<file path="src/rtl/plab4_net_domain_mux.sv">
// plab4_net_domain_mux
//   Transmit-side merge of the two ring domains onto one tagged channel.
//   Each domain is buffered in a private queue; a work-conserving
//   round-robin arbiter with grant lock selects which queue head is driven
//   onto the shared output. out_domain tags the beat (0 = d1, 1 = d2).
//
//   Optional build macro:
//     PLAB4_NET_DOMAIN_MUX_TDM_EN - replaces round-robin with strict
//     time-division (slot toggles every cycle, out_domain = slot).
//
//   Ports:
//     clk, reset (async, active-low)
//     in_val_d1/in_rdy_d1/in_msg_control_d1/in_msg_data_d1  domain-1 input
//     in_val_d2/in_rdy_d2/in_msg_control_d2/in_msg_data_d2  domain-2 input
//     out_val/out_rdy/out_msg_control/out_msg_data/out_domain  merged output

// Per-domain queue: circular buffer with occupancy counter. No bypass, and
// a full queue refuses enqueue even if it dequeues in the same cycle.
module plab4_net_domain_mux_queue #(
  parameter int p_msg_cnbits  = 44,
  parameter int p_msg_dnbits  = 32,
  parameter int p_num_entries = 2
) (
  input  logic                    clk,
  input  logic                    reset,
  input  logic                    enq_val,
  output logic                    enq_rdy,
  input  logic [p_msg_cnbits-1:0] enq_control,
  input  logic [p_msg_dnbits-1:0] enq_data,
  input  logic                    deq,
  output logic                    head_val,
  output logic [p_msg_cnbits-1:0] head_control,
  output logic [p_msg_dnbits-1:0] head_data
);

  localparam int CNT_W = $clog2(p_num_entries + 1);
  localparam int PTR_W = (p_num_entries > 1) ? $clog2(p_num_entries) : 1;

  logic [CNT_W-1:0]        cnt_q;
  logic [PTR_W-1:0]        wr_ptr_q;
  logic [PTR_W-1:0]        rd_ptr_q;
  logic [p_msg_cnbits-1:0] mem_control [p_num_entries];
  logic [p_msg_dnbits-1:0] mem_data    [p_num_entries];
  logic                    enq;

  function automatic logic [PTR_W-1:0] ptr_inc(input logic [PTR_W-1:0] ptr);
    if (ptr == PTR_W'(p_num_entries - 1)) return '0;
    else                                  return ptr + PTR_W'(1);
  endfunction

  assign enq_rdy  = (cnt_q != CNT_W'(p_num_entries));
  assign head_val = (cnt_q != '0);
  assign enq      = enq_val & enq_rdy;

  assign head_control = mem_control[rd_ptr_q];
  assign head_data    = mem_data[rd_ptr_q];

  always_ff @(posedge clk or negedge reset) begin
    if (!reset) begin
      cnt_q    <= '0;
      wr_ptr_q <= '0;
      rd_ptr_q <= '0;
    end else begin
      cnt_q <= cnt_q + CNT_W'(enq) - CNT_W'(deq);
      if (enq) wr_ptr_q <= ptr_inc(wr_ptr_q);
      if (deq) rd_ptr_q <= ptr_inc(rd_ptr_q);
    end
  end

  // Payload storage carries no reset; validity is tracked by cnt_q alone.
  always_ff @(posedge clk) begin
    if (enq) begin
      mem_control[wr_ptr_q] <= enq_control;
      mem_data[wr_ptr_q]    <= enq_data;
    end
  end

endmodule

module plab4_net_domain_mux #(
  parameter int p_msg_cnbits  = 44,
  parameter int p_msg_dnbits  = 32,
  parameter int p_num_entries = 2
) (
  input  logic                    clk,
  input  logic                    reset,

  input  logic                    in_val_d1,
  output logic                    in_rdy_d1,
  input  logic [p_msg_cnbits-1:0] in_msg_control_d1,
  input  logic [p_msg_dnbits-1:0] in_msg_data_d1,

  input  logic                    in_val_d2,
  output logic                    in_rdy_d2,
  input  logic [p_msg_cnbits-1:0] in_msg_control_d2,
  input  logic [p_msg_dnbits-1:0] in_msg_data_d2,

  output logic                    out_val,
  input  logic                    out_rdy,
  output logic [p_msg_cnbits-1:0] out_msg_control,
  output logic [p_msg_dnbits-1:0] out_msg_data,
  output logic                    out_domain
);

  logic                    ne_d1, ne_d2;
  logic [p_msg_cnbits-1:0] head_control_d1, head_control_d2;
  logic [p_msg_dnbits-1:0] head_data_d1, head_data_d2;
  logic                    grant;
  logic                    xfer;
  logic                    deq_d1, deq_d2;

  plab4_net_domain_mux_queue #(
    .p_msg_cnbits (p_msg_cnbits),
    .p_msg_dnbits (p_msg_dnbits),
    .p_num_entries(p_num_entries)
  ) u_queue_d1 (
    .clk         (clk),
    .reset       (reset),
    .enq_val     (in_val_d1),
    .enq_rdy     (in_rdy_d1),
    .enq_control (in_msg_control_d1),
    .enq_data    (in_msg_data_d1),
    .deq         (deq_d1),
    .head_val    (ne_d1),
    .head_control(head_control_d1),
    .head_data   (head_data_d1)
  );

  plab4_net_domain_mux_queue #(
    .p_msg_cnbits (p_msg_cnbits),
    .p_msg_dnbits (p_msg_dnbits),
    .p_num_entries(p_num_entries)
  ) u_queue_d2 (
    .clk         (clk),
    .reset       (reset),
    .enq_val     (in_val_d2),
    .enq_rdy     (in_rdy_d2),
    .enq_control (in_msg_control_d2),
    .enq_data    (in_msg_data_d2),
    .deq         (deq_d2),
    .head_val    (ne_d2),
    .head_control(head_control_d2),
    .head_data   (head_data_d2)
  );

`ifdef PLAB4_NET_DOMAIN_MUX_TDM_EN
  // Strict time-division: each domain owns every other cycle regardless of
  // the other's traffic, so d2 load cannot perturb d1 timing.
  logic slot_q;

  always_ff @(posedge clk or negedge reset) begin
    if (!reset) slot_q <= 1'b0;
    else        slot_q <= ~slot_q;
  end

  assign grant = slot_q;
`else
  logic prio_q;
  logic lock_q;
  logic lock_grant_q;
  logic rr_grant;

  // Priority domain first, otherwise the other if it has work. When both
  // are empty the grant rests on d1 so the idle tag reads 0.
  assign rr_grant = ne_d2 & (prio_q | ~ne_d1);

  // A stalled offer keeps its domain until it transfers; a queue that
  // becomes non-empty meanwhile cannot steal the channel.
  assign grant = lock_q ? lock_grant_q : rr_grant;

  always_ff @(posedge clk or negedge reset) begin
    if (!reset) begin
      prio_q       <= 1'b0;
      lock_q       <= 1'b0;
      lock_grant_q <= 1'b0;
    end else if (xfer) begin
      prio_q <= ~grant;
      lock_q <= 1'b0;
    end else if (out_val) begin
      lock_q       <= 1'b1;
      lock_grant_q <= grant;
    end
  end
`endif

  assign out_val    = grant ? ne_d2 : ne_d1;
  assign out_domain = grant;
  assign xfer       = out_val & out_rdy;
  assign deq_d1     = xfer & ~grant;
  assign deq_d2     = xfer & grant;

  // Payload is zeroed whenever nothing is offered so neither domain's stale
  // queue contents ever appear on the shared link.
  assign out_msg_control = !out_val ? '0 : (grant ? head_control_d2 : head_control_d1);
  assign out_msg_data    = !out_val ? '0 : (grant ? head_data_d2    : head_data_d1);

endmodule

</file>
<file path="config.mk">
export PLATFORM = ihp-sg13g2
export DESIGN_NAME = plab4_net_domain_mux
export DESIGN_NICKNAME = d
export VERILOG_FILES = /design/src/rtl/plab4_net_domain_mux.sv
export SDC_FILE = /design/constraint.sdc
export NUM_CORES = 1
export LEC_CHECK = 0
export ABC_AREA = 1
export BUFFER_PORTS_ARGS = -buffer_cell sg13g2_buf_1
export CAP_MARGIN = 20
export CELL_PAD_IN_SITES_DETAIL_PLACEMENT = 1
export CELL_PAD_IN_SITES_GLOBAL_PLACEMENT = 2
export CORE_UTILIZATION = 39
export DETAILED_ROUTE_END_ITERATION = 12
export PLACE_DENSITY_LB_ADDON = 0.1
export SKIP_CTS_REPAIR_TIMING = 1
export SLEW_MARGIN = 30
export SYNTH_ARGS = -nofsm -noshare
export SYNTH_HDL_FRONTEND = slang
export SYNTH_HIERARCHICAL = 1
export SYNTH_SLANG_ARGS = --single-unit
export TNS_END_PERCENT = 30
</file>
<file path="constraint.sdc">
create_clock -name clk -period 1.7 [get_ports clk]
set_input_delay 0.255 -clock clk [delete_from_list [all_inputs] [get_ports clk]]
set_output_delay 0.255 -clock clk [all_outputs]
set_load 0.01 [all_outputs]
</file>
==> impl_metrics.py <==
metrics = {
    "sta": {
        "fin_ws_ns": -0.01296,
        "fmax_ghz": 0.5838,
        "worst_slew_pin_slew_ns": 0.3312,
        "hold_viol": 0,
        "period_share_pct": 100.8,
        "grt_setup_unrepaired": "true",
        "skew_ns": 0.008365,
        "slew_viol_final": 0,
        "max_slew_margin_pct": 86.79,
        "drv_fanout": 0,
        "final-setup-viol-count": 2,
        "finalCriticalPeriod_ns": 1.713,
    },
    "floorplan": {
        "dieArea_um2": 94180,
        "ioPinCount": 237,
        "die_h_um": 306.9,
        "fp-row-count": 71,
        "core_um2": 72780,
        "start_util_pct": 39.61,
        "die_x_um": 306.9,
        "tap_cells": 0,
    },
    "synthesis": {
        "netlist_area_um2": 28830,
        "synth.most_common_cell": "nand2_1",
        "synth.distinct_cells": 21,
        "synth-seq-cells": 315,
        "synth_area_leaders": "dfrbpq_1, nand2_1, o21ai_1",
        "synthCells": 1650,
        "synthTopCellsByCount": "nand2_1, dfrbpq_1, o21ai_1",
        "yosys.area.top_type_share_pct": 53.52,
        "synth_area_leader_cell": "dfrbpq_1",
        "synth_ff_type": "dfrbpq_1",
        "syn_area_per_cell_um2": 17.47,
        "ys_warn_count": 5,
        "seq_area_frac_synth_pct": 53.52,
    },
    "flow_run": {
        "drv_cap": 0,
    },
    "routing": {
        "drc": 0,
        "wl_mm": 63.00,
        "routedWlPerCell_um": 26.97,
        "final_antenna_net_count": 0,
        "drtIter0Drc": 440,
        "via_per_inst": 5.239,
        "drt-pass1-iter-count": 4,
        "vias": 12240,
    },
    "clocking": {
        "numCtsBuffers": 49,
        "htreeDepth": 3,
        "cts.root.buffer_cell": "buf_8",
        "clk_pin_slew_worst_paths_ns": 0.03,
        "clock-sinks": 315,
        "clock_path_buffers": 3,
        "tritoncts": "built",
        "insertion_delay_ns": 0.32,
    },
    "layout": {
        "drive_gt1_share_pct": 13.78,
        "antennaDiodeCount": 0,
        "syn2layout_area_growth_pct": 22.72,
        "post-route-util_pct": 48.61,
        "postLayoutCellArea_um2": 35380,
        "fillerInstances": 4970,
        "nets": 2494,
        "stdcell_count": 2336,
    },
    "setup_path": {
        "path_cells": "inv_4 > nand2_2 > inv_2 > nor2_2 > nand2_2 > nand2_2 > buf_8 > buf_2 > buf_8 > nand2_1 > a21oi_1 > buf_2",
        "cp_common_cell": "nand2_2",
        "critPathMaxStageDelay_ns": 0.21,
        "critPathKind": "flop to output port",
        "r2r_start": "u_queue_d2/cnt_q[1]",
        "startpoint": "u_queue_d2/cnt_q[1]",
        "cp-end-kind": "output port",
        "cp.arrival_ns": 1.46,
        "startpoint_type": "flop",
        "crit_family": "buffers and inverters",
        "cp.required_ns": 1.44,
        "worstPathMaxFanout": 6,
        "cp_num_buf_inv": 6,
        "critical_path.slowest_cell": "dfrbpq_2",
        "r2r_setup_slack_ns": 0.19,
    },
    "placement": {
        "placed_cells": 2271,
        "placed_cell_area_um2": 32150,
        "dp_hpwl_mm": 49.91,
        "portBuffers": 236,
        "routabilityCongestion": 0.5234,
    },
    "global_routing": {
        "grt_pass1_wl_mm": 93.97,
        "grt_pass1_vias": 13480,
        "grt_max_degree": 9,
        "antenna_found_initial": 0,
        "grt_overflow": 0,
        "track_usage_pct": 8.578,
    },
    "worst_hold_path": {
        "hp-class": "input port to flop",
        "hp-start": "in_msg_data_d1[17]",
    },
    "outcome": {
        "violations": "setup timing",
        "status": "finished with violations",
    },
    "power_and_ir_drop": {
        "irDropWorstVdd_mv": 29.77,
        "leakage_uw": 2.342,
        "power_density_nw_per_um2": 1000,
    },
}
## layout by cell type (no fill, tap or decap)
cell,count
nand2b_2,2
xor2_1,2
nand2_1,453
nor2_2,1
xnor2_1,4
inv_1,159
buf_4,22
nand2_2,40
tiehi,304
inv_2,5
a21oi_2,52
dfrbpq_2,5
buf_16,46
mux2_1,152
o21ai_1,305
buf_1,284
nand4_1,2
buf_2,110
dfrbpq_1,310
a21oi_1,24
buf_8,35
inv_4,4
nor2_1,3
nand3_1,12
## cell type report
type                    instances  area [um^2]  share of cell area (%)
tie cells                     304         2206                   6.236
multi-input cells            1052        10500                   29.68
flip-flops and latches        315        15440                   43.64
repair buffers                447         4218                   11.92
inverters                     168        945.3                   2.672
clock buffers                  50         2072                   5.856
## state kept, by name, summed over array words and instances, names as in the netlist
signal                  count
u_queue_d1/mem_control     88
u_queue_d2/mem_control     88
u_queue_d1/mem_data        64
u_queue_d2/mem_data        64
u_queue_d1/cnt_q            2
u_queue_d2/cnt_q            2
lock_grant_q                1
lock_q                      1
prio_q                      1
u_queue_d1/rd_ptr_q         1
u_queue_d1/wr_ptr_q         1
u_queue_d2/rd_ptr_q         1
u_queue_d2/wr_ptr_q         1
## layer usage
| layer | global-route usage [%] | vias up | wire [um] |
|---|---|---|---|
| Metal5 | 0 | - | 0 |
| Metal3 | 14.07 | 82 | 28070 |
| Metal2 | 20.85 | 5509 | 34360 |
| Metal4 | 0 | 0 | 577 |
| Metal1 | - | 6647 | - |
## cell families after synthesis
kind of cell              synth area share [%]
DFF                                      53.52
xor gates and xnor gates                0.3021
buffers and inverters                    11.42
and+or+nand+nor                          13.15
other                                  0.05035
AOI/OAI and AO/OA                        11.99
muxes                                    9.566
## worst paths after layout
path                                               to  cells past startpoint
max                               out_msg_control[28]                     12
min                        u_queue_d1/mem_data[0][17]                      3
max reg2reg                       u_queue_d2/cnt_q[1]                     14
min reg2reg                 u_queue_d1/mem_data[0][2]                      2
max in group asynchronous                      prio_q                      2
min in group asynchronous         u_queue_d2/cnt_q[1]                      1
## per-stage QoR
stage	worst slack [ns]	power (uW)	setup TNS, ns	hold slack, ns
2_1_floorplan	0.3508	24150	0	0.2661
3_3_place_gp	0.07504	27330	0	0.2764
3_5_place_dp	-0.02622	27570	-0.05417	0.2806
4_1_cts	-0.4056	33750	-21.53	0.08385
5_1_grt	-0.1465	37500	-5.759	0.07835
6_report	-0.01296	35390	-0.01776	0.1215
## power breakdown
| group | switching (uW) | internal (uW) |
|---|---|---|
| Combinational | 7030 | 6300 |
| Clock | 2160 | 3880 |
| Sequential | 1130 | 14900 |
| Total | 10300 | 25100 |
## worst register-to-register path: cells and delay by family (launching register included)
| kind | cells | stage delay (ns) |
|---|---|---|
| AND/OR/NAND/NOR | 10 | 0.93 |
| flip-flops | 1 | 0.21 |
| buffers and inverters | 4 | 0.25 |
Power figures use the tool's default switching activity.
